## src/rtl/fft_pkg.sv

```systemverilog
// Shared definitions for the FFT butterfly datapath: default sample format,
// a packed complex sample type and the signed saturation helper.
package fft_pkg;

   localparam int DEF_WIDTH = 16;
   localparam int DEF_FRAC  = 8;

   typedef struct packed {
      logic signed [DEF_WIDTH-1:0] re;
      logic signed [DEF_WIDTH-1:0] im;
   } cplx_t;

   // Clamp a sign-extended value into the range of a w-bit two's complement number.
   function automatic logic signed [31:0] sat_to_width(input logic signed [31:0] v,
                                                       input int               w);
      logic signed [31:0] hi;
      logic signed [31:0] lo;
      hi = (32'sd1 <<< (w - 1)) - 32'sd1;
      lo = -(32'sd1 <<< (w - 1));
      if (v > hi) begin
         return hi;
      end else if (v < lo) begin
         return lo;
      end else begin
         return v;
      end
   endfunction

endpackage

```

## src/rtl/fft_butterfly_stage_if.sv

```systemverilog
// Butterfly stage bus: input pair handshake, twiddle addressing back to the
// complex multiplier, and the output result handshake with frame/overflow flags.
interface fft_butterfly_stage_if #(
   parameter int N     = 8,
   parameter int WIDTH = 16
);
   localparam int LOGN = $clog2(N);
   localparam int TW_W = LOGN - 1;
   localparam int SW   = $clog2(LOGN);

   logic                    in_valid;
   logic                    in_ready;
   logic signed [WIDTH-1:0] a_re;
   logic signed [WIDTH-1:0] a_im;
   logic signed [WIDTH-1:0] wb_re;
   logic signed [WIDTH-1:0] wb_im;
   logic [TW_W-1:0]         tw_idx;
   logic [SW-1:0]           stage_idx;
   logic                    out_valid;
   logic                    out_ready;
   logic signed [WIDTH-1:0] x_re;
   logic signed [WIDTH-1:0] x_im;
   logic signed [WIDTH-1:0] y_re;
   logic signed [WIDTH-1:0] y_im;
   logic                    out_last;
   logic                    ovf;

   modport master (
      output in_valid, a_re, a_im, wb_re, wb_im, out_ready,
      input  in_ready, tw_idx, stage_idx, out_valid,
             x_re, x_im, y_re, y_im, out_last, ovf
   );

   modport slave (
      input  in_valid, a_re, a_im, wb_re, wb_im, out_ready,
      output in_ready, tw_idx, stage_idx, out_valid,
             x_re, x_im, y_re, y_im, out_last, ovf
   );

endinterface

```

## src/rtl/fft_bfly_sat.sv

```systemverilog
// Scales (optionally) and saturates one WIDTH+1 bit butterfly sum to WIDTH bits.
// Build option: define FFT_BFLY_SCALE_EN to halve every sum (floor) before the
// range check, which makes saturation impossible.
module fft_bfly_sat
   import fft_pkg::*;
#(
   parameter int WIDTH = DEF_WIDTH
) (
   input  logic signed [WIDTH:0]   sum,
   output logic signed [WIDTH-1:0] res,
   output logic                    sat
);

   logic signed [WIDTH:0] scaled_s;
   logic signed [31:0]    ext_s;
   logic signed [31:0]    clip_s;

   // Optional halving, sign extension and clamp of the sum.
   always_comb begin
`ifdef FFT_BFLY_SCALE_EN
      scaled_s = sum >>> 1;
`else
      scaled_s = sum;
`endif
      ext_s  = 32'(scaled_s);
      clip_s = sat_to_width(ext_s, WIDTH);
      sat    = (clip_s != ext_s);
      res    = WIDTH'(clip_s);
   end

endmodule

```

## src/rtl/fft_butterfly_stage.sv

```systemverilog
// Radix-2 butterfly stage: X = A + WB, Y = A - WB, two-stage pipeline with a
// single global advance, frame/stage counters driving the twiddle index, a
// last-of-frame tag and a sticky overflow flag cleared by each new frame.
// Build option: FFT_BFLY_SCALE_EN (see fft_bfly_sat) halves results instead of saturating.
module fft_butterfly_stage
   import fft_pkg::*;
#(
   parameter int N     = 8,
   parameter int WIDTH = DEF_WIDTH,
   parameter int FRAC  = DEF_FRAC
) (
   input logic                  clk,
   input logic                  rst,
   fft_butterfly_stage_if.slave bus
);

   localparam int LOGN = $clog2(N);
   localparam int BW   = LOGN - 1;
   localparam int SW   = $clog2(LOGN);
   localparam logic [BW-1:0] BFLY_LAST  = BW'(N / 2 - 1);
   localparam logic [SW-1:0] STAGE_LAST = SW'(LOGN - 1);

   generate
      if ((N < 4) || (N > 1024) || ((N & (N - 1)) != 0) || (FRAC < 0) || (FRAC >= WIDTH)) begin : g_bad_param
         $error("fft_butterfly_stage: illegal N, WIDTH or FRAC");
      end
   endgenerate

   logic                    en_s;
   logic                    in_ready_s;
   logic                    acc_s;
   logic [BW-1:0]           tw_s;
   logic [BW-1:0]           bfly_cnt_r;
   logic [SW-1:0]           stage_idx_r;

   logic signed [WIDTH:0]   sum_x_re_s, sum_x_im_s, sum_y_re_s, sum_y_im_s;
   logic signed [WIDTH:0]   s1_x_re_r, s1_x_im_r, s1_y_re_r, s1_y_im_r;
   logic                    s1_valid_r;
   logic                    s1_last_r;
   logic                    s1_first_r;

   logic signed [WIDTH-1:0] sat_x_re_s, sat_x_im_s, sat_y_re_s, sat_y_im_s;
   logic                    hit_x_re_s, hit_x_im_s, hit_y_re_s, hit_y_im_s;
   logic                    any_sat_s;

   logic signed [WIDTH-1:0] x_re_r, x_im_r, y_re_r, y_im_r;
   logic                    out_valid_r;
   logic                    out_last_r;
   logic                    ovf_r;

   // Global pipeline advance and input handshake; nothing is accepted while in reset.
   always_comb begin
      en_s       = !out_valid_r || bus.out_ready;
      in_ready_s = en_s && !rst;
      acc_s      = bus.in_valid && in_ready_s;
   end

   // Twiddle index: butterfly position within its group, scaled to the N-point table.
   always_comb begin
      logic [31:0] mask_v;
      logic [31:0] shamt_v;
      mask_v  = (32'd1 << stage_idx_r) - 32'd1;
      shamt_v = 32'(LOGN - 1) - 32'(stage_idx_r);
      tw_s    = BW'((32'(bfly_cnt_r) & mask_v) << shamt_v);
   end

   // Full-precision sums, one guard bit so nothing is lost before scaling/saturation.
   always_comb begin
      sum_x_re_s = {bus.a_re[WIDTH-1], bus.a_re} + {bus.wb_re[WIDTH-1], bus.wb_re};
      sum_x_im_s = {bus.a_im[WIDTH-1], bus.a_im} + {bus.wb_im[WIDTH-1], bus.wb_im};
      sum_y_re_s = {bus.a_re[WIDTH-1], bus.a_re} - {bus.wb_re[WIDTH-1], bus.wb_re};
      sum_y_im_s = {bus.a_im[WIDTH-1], bus.a_im} - {bus.wb_im[WIDTH-1], bus.wb_im};
   end

   // Butterfly and stage counters step once per accepted pair and wrap at frame end.
   always_ff @(posedge clk) begin
      if (rst) begin
         bfly_cnt_r  <= '0;
         stage_idx_r <= '0;
      end else if (acc_s) begin
         if (bfly_cnt_r == BFLY_LAST) begin
            bfly_cnt_r  <= '0;
            stage_idx_r <= (stage_idx_r == STAGE_LAST) ? '0 : stage_idx_r + SW'(1);
         end else begin
            bfly_cnt_r <= bfly_cnt_r + BW'(1);
         end
      end
   end

   // Stage 1: capture the raw sums plus frame-position tags of the accepted pair.
   always_ff @(posedge clk) begin
      if (rst) begin
         s1_valid_r <= 1'b0;
         s1_last_r  <= 1'b0;
         s1_first_r <= 1'b0;
         s1_x_re_r  <= '0;
         s1_x_im_r  <= '0;
         s1_y_re_r  <= '0;
         s1_y_im_r  <= '0;
      end else if (en_s) begin
         s1_valid_r <= acc_s;
         if (acc_s) begin
            s1_x_re_r  <= sum_x_re_s;
            s1_x_im_r  <= sum_x_im_s;
            s1_y_re_r  <= sum_y_re_s;
            s1_y_im_r  <= sum_y_im_s;
            s1_last_r  <= (bfly_cnt_r == BFLY_LAST) && (stage_idx_r == STAGE_LAST);
            s1_first_r <= (bfly_cnt_r == '0) && (stage_idx_r == '0);
         end
      end
   end

   fft_bfly_sat #(.WIDTH(WIDTH)) u_sat_x_re (.sum(s1_x_re_r), .res(sat_x_re_s), .sat(hit_x_re_s));
   fft_bfly_sat #(.WIDTH(WIDTH)) u_sat_x_im (.sum(s1_x_im_r), .res(sat_x_im_s), .sat(hit_x_im_s));
   fft_bfly_sat #(.WIDTH(WIDTH)) u_sat_y_re (.sum(s1_y_re_r), .res(sat_y_re_s), .sat(hit_y_re_s));
   fft_bfly_sat #(.WIDTH(WIDTH)) u_sat_y_im (.sum(s1_y_im_r), .res(sat_y_im_s), .sat(hit_y_im_s));

   // Any component of the butterfly in stage 1 clipping.
   always_comb begin
      any_sat_s = hit_x_re_s | hit_x_im_s | hit_y_re_s | hit_y_im_s;
   end

   // Stage 2: registered results; the overflow flag restarts with a frame's first result.
   always_ff @(posedge clk) begin
      if (rst) begin
         out_valid_r <= 1'b0;
         out_last_r  <= 1'b0;
         ovf_r       <= 1'b0;
         x_re_r      <= '0;
         x_im_r      <= '0;
         y_re_r      <= '0;
         y_im_r      <= '0;
      end else if (en_s) begin
         out_valid_r <= s1_valid_r;
         out_last_r  <= s1_valid_r && s1_last_r;
         if (s1_valid_r) begin
            x_re_r <= sat_x_re_s;
            x_im_r <= sat_x_im_s;
            y_re_r <= sat_y_re_s;
            y_im_r <= sat_y_im_s;
            ovf_r  <= (s1_first_r ? 1'b0 : ovf_r) | any_sat_s;
         end
      end
   end

   assign bus.in_ready  = in_ready_s;
   assign bus.tw_idx    = tw_s;
   assign bus.stage_idx = stage_idx_r;
   assign bus.out_valid = out_valid_r;
   assign bus.out_last  = out_last_r;
   assign bus.ovf       = ovf_r;
   assign bus.x_re      = x_re_r;
   assign bus.x_im      = x_im_r;
   assign bus.y_re      = y_re_r;
   assign bus.y_im      = y_im_r;

endmodule

```

## src/flat_wrapper.sv

```systemverilog
// flat-port wrapper written by rule: the top's interface ports become plain ports
module fft_butterfly_stage_flat import fft_pkg::*;
#(
   parameter int N     = 8,
   parameter int WIDTH = DEF_WIDTH,
   parameter int FRAC  = DEF_FRAC
)
  (clk, rst, bus_in_valid, bus_a_re, bus_a_im, bus_wb_re, bus_wb_im, bus_out_ready, bus_in_ready, bus_tw_idx, bus_stage_idx, bus_out_valid, bus_x_re, bus_x_im, bus_y_re, bus_y_im, bus_out_last, bus_ovf);
  fft_butterfly_stage_if #(.N(N), .WIDTH(WIDTH)) bus_i ();
  input logic clk;
  input logic rst;
  input wire logic [$bits(bus_i.in_valid)-1:0] bus_in_valid;
  input wire logic [$bits(bus_i.a_re)-1:0] bus_a_re;
  input wire logic [$bits(bus_i.a_im)-1:0] bus_a_im;
  input wire logic [$bits(bus_i.wb_re)-1:0] bus_wb_re;
  input wire logic [$bits(bus_i.wb_im)-1:0] bus_wb_im;
  input wire logic [$bits(bus_i.out_ready)-1:0] bus_out_ready;
  output wire logic [$bits(bus_i.in_ready)-1:0] bus_in_ready;
  output wire logic [$bits(bus_i.tw_idx)-1:0] bus_tw_idx;
  output wire logic [$bits(bus_i.stage_idx)-1:0] bus_stage_idx;
  output wire logic [$bits(bus_i.out_valid)-1:0] bus_out_valid;
  output wire logic [$bits(bus_i.x_re)-1:0] bus_x_re;
  output wire logic [$bits(bus_i.x_im)-1:0] bus_x_im;
  output wire logic [$bits(bus_i.y_re)-1:0] bus_y_re;
  output wire logic [$bits(bus_i.y_im)-1:0] bus_y_im;
  output wire logic [$bits(bus_i.out_last)-1:0] bus_out_last;
  output wire logic [$bits(bus_i.ovf)-1:0] bus_ovf;
  assign bus_i.in_valid = bus_in_valid;
  assign bus_i.a_re = bus_a_re;
  assign bus_i.a_im = bus_a_im;
  assign bus_i.wb_re = bus_wb_re;
  assign bus_i.wb_im = bus_wb_im;
  assign bus_i.out_ready = bus_out_ready;
  assign bus_in_ready = bus_i.in_ready;
  assign bus_tw_idx = bus_i.tw_idx;
  assign bus_stage_idx = bus_i.stage_idx;
  assign bus_out_valid = bus_i.out_valid;
  assign bus_x_re = bus_i.x_re;
  assign bus_x_im = bus_i.x_im;
  assign bus_y_re = bus_i.y_re;
  assign bus_y_im = bus_i.y_im;
  assign bus_out_last = bus_i.out_last;
  assign bus_ovf = bus_i.ovf;
  fft_butterfly_stage #(.N(N), .WIDTH(WIDTH), .FRAC(FRAC)) u_core (.clk(clk), .rst(rst), .bus(bus_i));
endmodule
```

## config.mk

```make
export PLATFORM = ihp-sg13g2
export DESIGN_NAME = fft_butterfly_stage_flat
export DESIGN_NICKNAME = d
export VERILOG_FILES = /design/src/rtl/fft_pkg.sv /design/src/rtl/fft_butterfly_stage_if.sv /design/src/rtl/fft_bfly_sat.sv /design/src/rtl/fft_butterfly_stage.sv /design/src/flat_wrapper.sv
export SDC_FILE = /design/constraint.sdc
export NUM_CORES = 1
export LEC_CHECK = 0
export BUFFER_PORTS_ARGS = -buffer_cell sg13g2_buf_2
export CAP_MARGIN = 40
export CORE_UTILIZATION = 40
export CTS_BUF_LIST = sg13g2_buf_4
export DETAILED_ROUTE_END_ITERATION = 12
export PLACE_DENSITY_LB_ADDON = 0.12
export REMOVE_ABC_BUFFERS = 1
export SLEW_MARGIN = 5
export SYNTH_ARGS = -nofsm -noshare
export SYNTH_HDL_FRONTEND = slang
export SYNTH_SLANG_ARGS = --single-unit
```

## constraint.sdc

```tcl
create_clock -name clk -period 4.58 [get_ports clk]
set_clock_uncertainty 0.05 [all_clocks]
set_input_delay 0.687 -clock clk [delete_from_list [all_inputs] [get_ports clk]]
set_output_delay 0.687 -clock clk [all_outputs]
set_load 0.02 [all_outputs]
```

Yosys cells after proc, flatten, opt, wreduce, memory -nomap -nowiden
Index checks and enable logic that the tools add are counted.
Storage, ports and cells
  register bits: 142
  bits in latches: 0
  memory bits (writable): 0
  bits in read-only memories: 0
  input port bits: 68
  memories kept: 0
Operators by class
  add/subtract/negate cells: 8
  multipliers: 0
  div/mod/pow operators: 0
  order comparisons: 8
  equality and inequality tests: 6
  shift operators: 2
  muxes and demuxes: 11
  bitwise logic cells: 5
  reductions and logical operators: 13
Operators by type and width (number)
  $mux W32: 8
  $ne A32 B17 Y1: 4
  $gt A17 B16 Y1 const B: 4
  $lt A17 B16 Y1 const B: 4
  $add A16 B16 Y17: 2
  $sub A16 B16 Y17: 2
  $and A2 B32 Y32: 1
  $shl A1 B2 Y32 const A: 1
  $shl A32 B32 Y2: 1
  $sub A32 B1 Y32 const B: 1
  $reduce_and A2 Y1: 3
  $logic_and A1 B1 Y1: 5
  $add A2 B1 Y2 const B: 2
  $eq A2 B2 Y1 const B: 2
  $logic_not A2 Y1: 2
  $mux W2: 2
  $or A1 B1 Y1: 4
  $sub A2 B2 Y3 const A: 1
  $logic_not A1 Y1: 2
  $logic_or A1 B1 Y1: 1
  $mux W1: 1

Depth between registers and ports, before layout
Gate-level depths: netlist of run 1.
  word-level depth: 8
  mapped depth: 14
  depth with buffers taken out: 11

By module
Synthesis of run 1 repeated with hierarchy kept, for this count alone.
Second synthesis, totals
  cells, all modules: 1248
  area total of the unflattened synthesis: 17800.8 µm²
Modules (own cells, without submodules)
  fft_butterfly_stage: instances 1, cells each 1044, area each 15217.1 µm², sequential area each 6858.4 µm²
  fft_bfly_sat: instances 4, cells each 51, area each 645.9 µm², sequential area each 0.0 µm²

Worst setup path before layout of run 1
No wires, ideal clock.
  path kind: input -> register
  start: in bus_a_im[0]
  end: reg u_core.s1_y_im_r[15]
  data arrival time: 2187 ps
  required time: 4392 ps
  slack: 2205 ps
  cell stages on the path: 14
  buffers on the path: 3
  cells stage by stage: buf_8 -> nand2b_2 -> o21ai_1 -> a21o_1 -> a221oi_1 -> buf_2 -> nand4_1 -> nand3_1 -> buf_4 -> a21o_2 -> nand3_1 -> a221oi_1 -> o21ai_1 -> a221oi_1
On the way
  word-level cells in the longest chain between the ends: 1
Ends and longest elaborated chain
  from (decl): line flat_wrapper.sv:14  | input wire logic [$bits(bus_i.a_im)-1:0] bus_a_im;
  $sub A16 B16 Y17: line fft_butterfly_stage.sv:72  | sum_y_im_s = {bus.a_im[WIDTH-1], bus.a_im} - {bus.wb_im[WIDTH-1], bus.wb_im};
  to (signal assigned): line fft_butterfly_stage.sv:106  | s1_y_im_r <= sum_y_im_s;
  to (decl): line fft_butterfly_stage.sv:37  | logic signed [WIDTH:0] s1_x_re_r, s1_x_im_r, s1_y_re_r, s1_y_im_r;
Every way passes these cells.
A chain may end at the register's enable or synchronous reset.

Final worst setup path of run 1
Ends and elaborated chain as after synthesis.

==> out/metrics.yaml, run 1 <==
setup_path:
  r2r.worst_path.cells: 11
  cp-start-kind: "input pin"
  path_class: "input pin to flip-flop"
  path_common_cell: "a221oi_1"
  path_buf_inv: 1
  path_depth: 12
  critPathTopFamily: "compound AO/OA/AOI/OAI gates"
  max_stage_delay_ns: 0.31
  cp.arrival_ns: 2.58
  crit_chain: "buf_2 -> nand2b_2 -> o21ai_1 -> a21o_1 -> a221oi_1 -> nand4_1 -> nand3_1 -> a21o_2 -> nand3_1 -> a221oi_1 -> o21ai_1 -> a221oi_1"
  cpMaxStageDelayCell: "a221oi_1"
  end_kind: "flip-flop"
  worstPathRequired_ns: 4.79
  path_max_fanout: 6
grt:
  grt_max_degree: 17
  globalRouteTotalUtil_pct: 7.88
  antenna_found_initial: 0
  grt_pass1_wl_um: 54500
  grt_pass1_vias: 8783
  grt_overflow: 0
die:
  fp.dieH_um: 240
  initial_core_util_pct: 41.0
  io_pins: 140
  dieArea_um2: 57500
  n_tap_cell: 0
  die_w_um: 240
  core_area_um2: 41000
  num_rows: 53
yosys:
  synth_xor_area_share_pct: 7.35
  synth.area.mux_share_pct: 0.108
  yosys_warnings: 1
  syn_area_per_cell_um2: 13.9
  synthCells: 1206
  syn_area_um2: 16800
  synth_comb_area_leader: "simple AND/OR/NAND/NOR gates"
  synth_cell_types: 35
  synth_compound_area_share_pct: 18.7
  yosys.area_share.simple_pct: 26.2
  seq_area_frac_synth_pct: 40.9
  ys_ff_latch: 140
placed_design:
  port_buffers: 139
  routabilityCongestion: 0.540
  dp_hpwl_um: 27000
layout:
  nFillCells: 2522
  ff_latch_area_um2: 6860
  final_cell_mix: "o21ai_1, dfrbpq_1, tiehi"
  syn_to_final_growth_pct: 16.9
  fin_nets: 1587
  layout-drive-gt1-share_pct: 12.8
  final_core_util_pct: 47.9
  mostFrequentLayoutCell: "o21ai_1"
  multi_input_area_um2: 8790
  antenna_cells: 0
sta:
  setup_viol: 0
  hold_violations: 0
  fin_crit_ns: 2.37
  drv_slew: 0
  setup_tns_ns: 0
  period_share_pct: 51.8
  fmax_mhz: 422
  maxSlewHeadroom_pct: 86.2
  fin_hold_ws_ns: 0.249
  rsz0062_at_grt: "false"
  tightest_slew_ns: 0.347
  drv_fanout: 1
min_path:
  hold_path.class: "flip-flop to flip-flop"
  holdPathStages: 2
cts:
  cts.repair.resized: 0
  clk_latency_ns: 0.39
  clockRootBuffer: "buf_4"
  path_clk_slew_ns: 0.04
  tritoncts: "done"
  cts_made_buffers: 49
  cts.path.max_buffers: 3
  cts_setup_buffers: 0
  cts_max_level: 5
  clock_sinks: 140
  cts_hold_buf: 0
power_and_ir_drop:
  p_int_w: 0.00241
  p_sw_share_pct: 22.8
  comb_power_share_pct: 17.0
  cellLeakagePower_nw: 1400
  switchingPower_w: 0.000709
  pwr-share-clk_pct: 23.5
  ir_worst_vdd_mv: 4.74
  p_total_w: 0.00312
  sequentialPowerShare_pct: 59.5
  powerDensity_nw_per_um2: 159
route:
  wl_metal2_um: 18100
  drt_iter0_drc: 354
  dr_wl_metal4_um: 390
  wl_um: 33900
  dr_wl_metal3_um: 15400
  vias_per_cell: 5.58
  vias: 8535
  route.detailed.wl_per_inst_um: 22.2
  drc: 0
  drt_pass1_iterations: 4
  detail-route-antenna-nets: 0
outcome:
  violations: "max-fanout violations"
  status: "finished with violations"
run:
  cap_violations: 0
worst reg2reg max path, stage by stage, from the launching register on:
cell and delay (ns):
dfrbpq_1 0.19, nor2b_1 0.10, nor2_1 0.21, buf_1 0.21
buf_1 0.15, buf_1 0.14, buf_1 0.15, buf_1 0.13
buf_1 0.17, nand2_1 0.08, a21oi_1 0.08, nor3_1 0.05
registers in the layout (all words and copies together) (netlist names):
name	flops
u_core.bus.ovf	1
u_core.s1_x_re_r	16
u_core.s1_first_r	1
u_core.bus.out_valid	1
u_core.s1_y_im_r	17
u_core.bus.x_re	16
u_core.s1_valid_r	1
u_core.s1_last_r	1
u_core.s1_y_re_r	17
u_core.bus.y_im	16
u_core.bus.x_im	16
u_core.bfly_cnt_r	2
u_core.bus.out_last	1
u_core.bus.y_re	16
u_core.s1_x_im_r	16
u_core.bus.stage_idx	2
power groups by stage:
| stage | logic [W] | registers, W | clock network, W |
|---|---|---|---|
| 2_1_floorplan | 0.000328 | 0.00189 | 0 |
| 3_3_place_gp | 0.000528 | 0.00187 | 0 |
| 3_5_place_dp | 0.000532 | 0.00187 | 0 |
| 4_1_cts | 0.000535 | 0.00185 | 0.000750 |
| 5_1_grt | 0.000602 | 0.00186 | 0.000818 |
| 6_report | 0.000531 | 0.00185 | 0.000733 |
cells by family after synthesis:
family / Yosys count
AOI/OAI and AO/OA: 326
xor gates and xnor gates: 85
buffers and inverters: 152
DFF: 140
muxes: 1
other: 1
and+or+nand+nor: 501
cell type report:
cell class | count | share of cell area (%)
Tie cell | 140 | 5.18
Clock buffer | 49 | 3.63
Clock inverter | 12 | 0.333
Multi-Input combinational cell | 913 | 44.8
Inverter | 41 | 1.14
Timing Repair Buffer | 234 | 9.94
Sequential cell | 140 | 35.0
per-layer routing:
metal   up-vias  GRT usage (%)  part of all wire (%)
Metal2     3728           19.4                    53
Metal5        -              0                     0
Metal1     4723              -                     -
Metal3       84           12.8                    46
Metal4        0              0                   1.2
through the flow:
stage	instances	setup slack (ns)	instance area (um2)
after floorplan	1234	0.880	16900
after CTS	1529	2.23	19600
after global routing	1529	2.04	19600
after global placement	1468	1.90	18800
final	1529	2.21	19600
after detailed placement	1468	1.81	18800
cells in the mapped netlist, drive strengths merged:
master / count / share of area, %
a21o: 19 / 1.4
a21oi: 84 / 4.6
a221oi: 13 / 1.1
a22oi: 17 / 1.1
and2: 10 / 0.54
and3: 5 / 0.38
buf: 111 / 5.4
dfrbpq: 140 / 41
inv: 41 / 1.3
mux2: 1 / 0.11
nand2: 140 / 6.1
nand2b: 27 / 1.5
nand3: 61 / 3.3
nand3b: 59 / 4.5
nand4: 15 / 0.97
nor2: 110 / 4.8
nor2b: 18 / 1.0
nor3: 38 / 2.1
nor4: 6 / 0.39
o21ai: 193 / 10
or2: 9 / 0.49
or3: 1 / 0.076
or4: 2 / 0.17
tiehi: 1 / 0.043
xnor2: 60 / 5.2
xor2: 25 / 2.2
final timing paths:
path | from | end | slack [ns]
max | bus_a_im[0] | u_core.s1_y_im_r[15]$_SDFFE_PP0P_ | 2.21
min | u_core.s1_first_r$_SDFFE_PP0P_ | u_core.s1_first_r$_SDFFE_PP0P_ | 0.25
max reg2reg | u_core.bus.out_valid$_SDFFE_PP0P_ | u_core.bus.x_re[7]$_SDFFE_PP0P_ | 2.75
min reg2reg | u_core.s1_first_r$_SDFFE_PP0P_ | u_core.s1_first_r$_SDFFE_PP0P_ | 0.25
(Power assumes the default switching activity.)
==> inputs of run 2 (changes only) <==
- ABC_AREA: unset -> 1
- clock period: 4.58 -> 2.2 ns (I/O delays scaled with it)
==> run 2 against run 1 <==
Non-clock buffer count up 47. Largest power group unchanged. Cell area down 11%. Die area down 15%. Core utilization up 4.3 points. Final cell count down 8.8%. The flow still finishes with violations (max-fanout violations). Worst hold slack worse by 0.16 ns. Via count down 17%. Area after synthesis down 18%. Routed wire length down 14%.
==> out/metrics.yaml, run 2 <==
setup_path:
  r2r.worst_path.cells: 8  # was 11
  cp.arrival_ns: 2.24  # was 2.58 ns
  path_class: "input pin to flip-flop"  # unchanged
  worstPathRequired_ns: 2.43  # was 4.79 ns
  path_max_fanout: 4  # was 6
  cp-start-kind: "input pin"  # unchanged
  end_kind: "flip-flop"  # unchanged
  ff2ff_setup_slack_ns: 0.51  # was 2.75 ns
sta:
  period_share_pct: 91.7
  fmax_mhz: 496
  setup_viol: 0  # unchanged
  fin_crit_ns: 2.02
  tightest_slew_ns: 0.489  # was 0.347 ns
  maxSlewHeadroom_pct: 80.5  # was 86.2%
  fin_ws_ns: 0.183  # was 2.21 ns
  hold_violations: 0  # unchanged
  drv_slew: 0  # unchanged
  rsz0062_at_grt: "false"  # unchanged
  drv_fanout: 1  # unchanged
die:
  core_area_um2: 33600  # was 41000 um2
  fp.dieH_um: 221  # was 240 um
  dieArea_um2: 48700  # was 57500 um2
  num_rows: 48  # was 53
  initial_core_util_pct: 41.0  # about the same
  io_pins: 140  # unchanged
  n_tap_cell: 0  # unchanged
  die_w_um: 221  # was 240 um
route:
  dr_wl_metal3_um: 12900  # was 15400 um
  vias: 7094  # was 8535
  top_layer: "Metal4"  # unchanged
  dr_wl_metal4_um: 362  # was 390 um
  wl_um: 29200  # was 33900 um
  drt_pass1_iterations: 4  # unchanged
  drc: 0  # unchanged
  drt_iter0_drc: 213  # was 354
  wl_metal2_um: 16000  # was 18100 um
  vias_per_cell: 5.09  # was 5.58
  route.detailed.wl_per_inst_um: 20.9  # was 22.2 um
  detail-route-antenna-nets: 0  # unchanged
power_and_ir_drop:
  switchingPower_w: 0.00123  # was 0.000709 W
  p_total_w: 0.00603  # was 0.00312 W
  comb_power_share_pct: 13.0  # was 17.0%
  pwr-share-clk_pct: 25.1  # was 23.5%
  cellLeakagePower_nw: 1060  # was 1400 nW
  sequentialPowerShare_pct: 61.9  # was 59.5%
  ir_worst_vdd_mv: 5.97  # was 4.74 mV
  p_int_w: 0.00480  # was 0.00241 W
  p_sw_share_pct: 20.4  # was 22.8%
  powerDensity_nw_per_um2: 344  # was 159 nW/um2
yosys:
  synth_top_cell_by_area: "dfrbpq_1"  # unchanged
  synthCells: 963  # was 1206
  ys_top_cells_by_area: "dfrbpq_1, a21oi_1, nand2_1, o21ai_1, xnor2_1"  # was dfrbpq_1, o21ai_1, nand2_1, xnor2_1, nor2_1
  synth_common_cells: "nand2_1, a21oi_1, dfrbpq_1"  # was o21ai_1, dfrbpq_1, nand2_1
  yosys.area_share.simple_pct: 19.8  # was 26.2%
  synth_flop_cell: "dfrbpq_1"  # unchanged
  synth_comb_area_leader: "simple AND/OR/NAND/NOR gates"  # unchanged
  syn_area_um2: 13800  # was 16800 um2
  synth_compound_area_share_pct: 18.8  # was 18.7%
  synth_cell_types: 23  # was 35
  syn_area_per_cell_um2: 14.3  # was 13.9 um2
  synth.area.mux_share_pct: 0  # was 0.108%
  seq_area_frac_synth_pct: 49.7  # was 40.9%
  synth_xor_area_share_pct: 5.47  # was 7.35%
  netlist.area_leader.share_pct: 49.7  # was 40.9%
  ys_ff_latch: 140  # unchanged
  synth_most_common_cell: "nand2_1"  # was o21ai_1
  yosys_warnings: 1  # unchanged
cts:
  cts_max_level: 5  # unchanged
  clockRootBuffer: "buf_4"  # unchanged
  clk_latency_ns: 0.39  # about the same
  cts_made_buffers: 49  # unchanged
  cts.path.max_buffers: 3  # unchanged
  cts_setup_buffers: 0  # unchanged
  cts_hold_buf: 0  # unchanged
  clock_sinks: 140  # unchanged
  tritoncts: "done"  # unchanged
  cts.repair.resized: 0  # unchanged
  path_clk_slew_ns: 0.04  # about the same
placed_design:
  place_ws_ns: -0.228  # was 1.81 ns
  routabilityCongestion: 0.495  # was 0.540
  dp_hpwl_um: 23300  # was 27000 um
  port_buffers: 139  # unchanged
grt:
  grt_pass1_vias: 7479  # was 8783
  globalRouteTotalUtil_pct: 8.09  # was 7.88%
  antenna_found_initial: 0  # unchanged
  grt_overflow: 0  # unchanged
  grt_max_degree: 17  # unchanged
  grt_pass1_wl_um: 46100  # was 54500 um
layout:
  layout-drive-gt1-share_pct: 15.5  # was 12.8%
  final_cell_mix: "nand2_1, a21oi_1, buf_2, dfrbpq_1, tiehi"  # was o21ai_1, dfrbpq_1, tiehi
  syn_to_final_growth_pct: 27.1  # was 16.9%
  reg_top3: "u_core.s1_y_im_r x17, u_core.s1_y_re_r x17"  # unchanged
  mostFrequentLayoutCell: "nand2_1"  # was o21ai_1
  fin_nets: 1453  # was 1587
  antenna_cells: 0  # unchanged
min_path:
  hold_path.class: "input pin to flip-flop"  # was flip-flop to flip-flop
  holdPathStages: 3  # was 2
outcome:
  status: "finished with violations"  # unchanged
  violations: "max-fanout violations"  # unchanged
run:
  cap_violations: 0  # unchanged
-- run 2: power by group through the flow --
stage | Clock (W) | Combinational (W) | Sequential (W)
3_3_place_gp | 0 | 0.000779 | 0.00377
4_1_cts | 0.00155 | 0.000792 | 0.00374
5_1_grt | 0.00169 | 0.000891 | 0.00375
6_report | 0.00151 | 0.000785 | 0.00374
3_5_place_dp | 0 | 0.000788 | 0.00378
2_1_floorplan | 0 | 0.000439 | 0.00380
-- run 2: logic make-up after synthesis --
logic type | count (synthesis)
flip-flops | 140
buffers and inverters | 139
AO/OA/AOI/OAI | 284
XOR/XNOR | 52
AND/OR/NAND/NOR | 347
other | 1
-- run 2: worst max-delay path, cell delays in order --
cell and delay (ns):
buf_2 0.07, xnor2_1 0.11, nand2_2 0.07, o21ai_1 0.09
nand2_2 0.07, o21ai_1 0.08, nand2_2 0.07, o21ai_1 0.08
nand2_2 0.07, o21ai_1 0.07, nand2_2 0.07, o21ai_1 0.06
nand2_2 0.08, nand3_1 0.06, nand3_1 0.11, nand3_1 0.09
nand3_1 0.14, a21oi_2 0.10, nand3_1 0.11, o21ai_1 0.17
nand2_2 0.08, nor2_2 0.05, nor2_1 0.03
-- run 2: layout make-up --
type                            instances  area [um2]
Tie cell                              140        1020
Timing Repair Buffer                  281        2320
Multi-Input combinational cell        683        6090
Clock inverter                         12        65.3
Inverter                               90         490
Sequential cell                       140        6860
Clock buffer                           49         711
Fill cell                            2080       16100
-- run 2: metrics by stage --
| stage | hold slack, ns | area, um2 | TNS (ns) | cells | utilization, % |
|---|---|---|---|---|---|
| floorplan | 0.223 | 14400 | -33.14 | 1053 | - |
| global placement | 0.237 | 16800 | -1.38 | 1334 | 49.9 |
| detailed placement | 0.244 | 16800 | -1.97 | 1334 | 49.9 |
| CTS | 0.0680 | 17500 | 0 | 1395 | 52.2 |
| global route | 0.0603 | 17500 | 0 | 1395 | 52.2 |
| finish | 0.0937 | 17500 | 0 | 1395 | 52.2 |
-- run 2: metal layers --
| metal | up-vias | global-route usage, % |
|---|---|---|
| Metal5 | - | 0 |
| Metal3 | 59 | 13.3 |
| Metal2 | 3073 | 19.7 |
| Metal4 | 0 | 0 |
| Metal1 | 3962 | - |
-- run 2: final timing paths --
kind | from | endpoint
max | bus_wb_re[1] | u_core.s1_y_re_r[15]$_SDFFE_PP0P_
min | bus_a_im[15] | u_core.s1_y_im_r[16]$_SDFFE_PP0P_
max reg2reg | u_core.bus.out_valid$_SDFFE_PP0P_ | u_core.bus.x_re[6]$_SDFFE_PP0P_
min reg2reg | u_core.s1_valid_r$_SDFFE_PP0P_ | u_core.s1_valid_r$_SDFFE_PP0P_
==> inputs of run 3 (changes only) <==
- BUFFER_PORTS_ARGS: -buffer_cell sg13g2_buf_2 -> unset
- DONT_BUFFER_PORTS: unset -> 1
- clock period: 2.2 -> 2.55 ns (I/O delays scaled with it)
==> run 3 against run 2 <==
Register-to-register slack improved by 0.05 ns. Die area unchanged. Critical endpoint unchanged. Critical path depth fell by 1. Final cell count decreased by 15%. The flow still finishes with violations (max-fanout violations). Largest cell class unchanged. Power is 16% lower.
==> out/metrics.yaml, run 3 (synthesis results as in run 2) <==
outcome:
  status: "finished with violations"  # unchanged
  violations: "max-fanout violations"  # unchanged
power_and_ir_drop:
  sequentialPowerShare_pct: 64.1  # was 61.9%
  switchingPower_w: 0.00102  # was 0.00123 W
  p_sw_share_pct: 20.1  # was 20.4%
  cellLeakagePower_nw: 1150  # was 1060 nW
  p_int_w: 0.00407  # was 0.00480 W
  pwr-share-clk_pct: 25.8  # was 25.1%
  comb_power_share_pct: 10.1  # was 13.0%
  powerDensity_nw_per_um2: 321  # was 344 nW/um2
  ir_worst_vdd_mv: 8.20  # was 5.97 mV
route:
  drt_iter0_drc: 175  # was 213
  drt_pass1_iterations: 4  # unchanged
  vias: 6418  # was 7094
  vias_per_cell: 5.43  # was 5.09
  detail-route-antenna-nets: 0  # unchanged
  route.detailed.wl_per_inst_um: 24.1  # was 20.9 um
  wl_um: 28600  # was 29200 um
  drc: 0  # unchanged
sta:
  drv_slew: 0  # unchanged
  tightest_slew_ns: 0.511  # was 0.489 ns
  setup_viol: 0  # unchanged
  fin_crit_ns: 2.14
  period_share_pct: 83.8
  drv_fanout: 3  # was 1
  rsz0062_at_grt: "false"  # unchanged
  setup_tns_ns: 0  # unchanged
  hold_violations: 0  # unchanged
  maxSlewHeadroom_pct: 79.6  # was 80.5%
  fmax_mhz: 468
  fin_ws_ns: 0.414  # was 0.183 ns
layout:
  ff_latch_area_um2: 6860  # unchanged
  syn_to_final_growth_pct: 14.9  # was 27.1%
  design_area_um2: 15900  # was 17500 um2
  fin_nets: 1241  # was 1453
  multi_input_area_um2: 6090  # unchanged
  antenna_cells: 0  # unchanged
  layout-drive-gt1-share_pct: 6.93  # was 15.5%
  mostFrequentLayoutCell: "nand2_1"  # unchanged
  reg_top3: "u_core.s1_y_im_r x17, u_core.s1_y_re_r x17"  # unchanged
  final_cell_mix: "nand2_1, a21oi_1, dfrbpq_1, tiehi, o21ai_1"  # was nand2_1, a21oi_1, buf_2, dfrbpq_1, tiehi
  nFillCells: 2096  # was 2080
die:
  io_pins: 140  # unchanged
  core_area_um2: 33600  # unchanged
  die_w_um: 221  # unchanged
  initial_core_util_pct: 41.0  # unchanged
  fp.dieH_um: 221  # unchanged
  n_tap_cell: 0  # unchanged
  dieArea_um2: 48700  # unchanged
  num_rows: 48  # unchanged
min_path:
  hold_path.class: "input pin to flip-flop"  # unchanged
  min_from: "rst"  # was bus_a_im[15]
run:
  cap_violations: 0  # unchanged
cts:
  clock_sinks: 140  # unchanged
  clk_latency_ns: 0.39  # about the same
  path_clk_slew_ns: 0.04  # about the same
  cts_setup_buffers: 0  # unchanged
  cts.path.max_buffers: 3  # unchanged
  cts.repair.resized: 0  # unchanged
  cts_made_buffers: 49  # unchanged
  tritoncts: "done"  # unchanged
  clockRootBuffer: "buf_4"  # unchanged
  cts_hold_buf: 3  # was 0
  cts_max_level: 5  # unchanged
grt:
  grt_max_degree: 67  # was 17
  antenna_found_initial: 0  # unchanged
  globalRouteTotalUtil_pct: 7.77  # was 8.09%
  grt_overflow: 0  # unchanged
  grt_pass1_wl_um: 43300  # was 46100 um
  grt_pass1_vias: 6593  # was 7479
setup_path:
  timing.critical_path.from: "bus_a_re[1]"  # was bus_wb_re[1]
  rr_startpoint: "u_core.bus.out_valid$_SDFFE_PP0P_"  # unchanged
  end_kind: "flip-flop"  # unchanged
  worstPathRequired_ns: 2.78  # was 2.43 ns
  path_class: "input pin to flip-flop"  # unchanged
  path_max_fanout: 3  # was 4
  ff2ff_setup_slack_ns: 0.56  # was 0.51 ns
  cp.arrival_ns: 2.36  # was 2.24 ns
  cp-start-kind: "input pin"  # unchanged
placed_design:
  place_ws_ns: 0.0208  # was -0.228 ns
  dp_hpwl_um: 21800  # was 23300 um
  routabilityCongestion: 0.498  # was 0.495
  place_area_um2: 15000  # was 16800 um2
  port_buffers: 0  # was 139
## run 3: worst paths after layout
check                                           end  cells past startpoint
setup / recovery  u_core.s1_y_re_r[15]$_SDFFE_PP0P_                     22
hold / removal      u_core.bus.x_im[9]$_SDFFE_PP0P_                      1
setup reg to reg    u_core.bus.y_re[1]$_SDFFE_PP0P_                      8
hold reg to reg   u_core.s1_x_im_r[10]$_SDFFE_PP0P_                      2
## run 3: routing by layer
layer	vias up	routed length, um	global-route usage, %
Metal1	3549	-	-
Metal2	2816	14700	18.1
Metal3	53	13200	13.4
Metal4	0	602	0.0812
Metal5	-	0	0
## run 3: worst max-delay path, stage by stage
cell and delay (ns):
xnor2_1 0.11, nand2_2 0.08, o21ai_1 0.10, nand2_2 0.07, o21ai_1 0.08, nand2_2 0.07
o21ai_1 0.08, nand2_2 0.07, o21ai_1 0.09, nand2_2 0.08, o21ai_1 0.09, nand2_2 0.08
nand3_1 0.07, nand3_1 0.11, nand3_1 0.10, nand3_1 0.12, a21oi_2 0.11, nand3_1 0.14
o21ai_1 0.18, nand2_2 0.08, nor2_2 0.05, nor2_1 0.03
## run 3: through the flow
| step | util (%) | power [W] | hold WS [ns] | instances |
|---|---|---|---|---|
| after floorplan | - | 0.00365 | 0.223 | 1053 |
| after global placement | 44.5 | 0.00381 | 0.238 | 1116 |
| after detailed placement | 44.5 | 0.00381 | 0.239 | 1116 |
| after CTS | 47.0 | 0.00513 | 0.0126 | 1180 |
| after global routing | 47.2 | 0.00532 | 0.000437 | 1183 |
| final | 47.2 | 0.00510 | 0.00392 | 1183 |
## run 3: final cells by class
cell class                      count  area share (%)
Sequential cell                   140            43.3
Multi-Input combinational cell    683            38.4
Inverter                           90            3.09
Clock inverter                     12           0.412
Clock buffer                       49            4.49
Tie cell                          140            6.41
Timing Repair Buffer               69            3.94
## run 3: power by group through the flow
stage          sequential (W)  clock [W]  combinational [W]
6_report              0.00327    0.00131           0.000514
5_1_grt               0.00328    0.00144           0.000593
4_1_cts               0.00327    0.00134           0.000513
3_5_place_dp          0.00331          0           0.000506
3_3_place_gp          0.00331          0           0.000503
2_1_floorplan         0.00327          0           0.000378
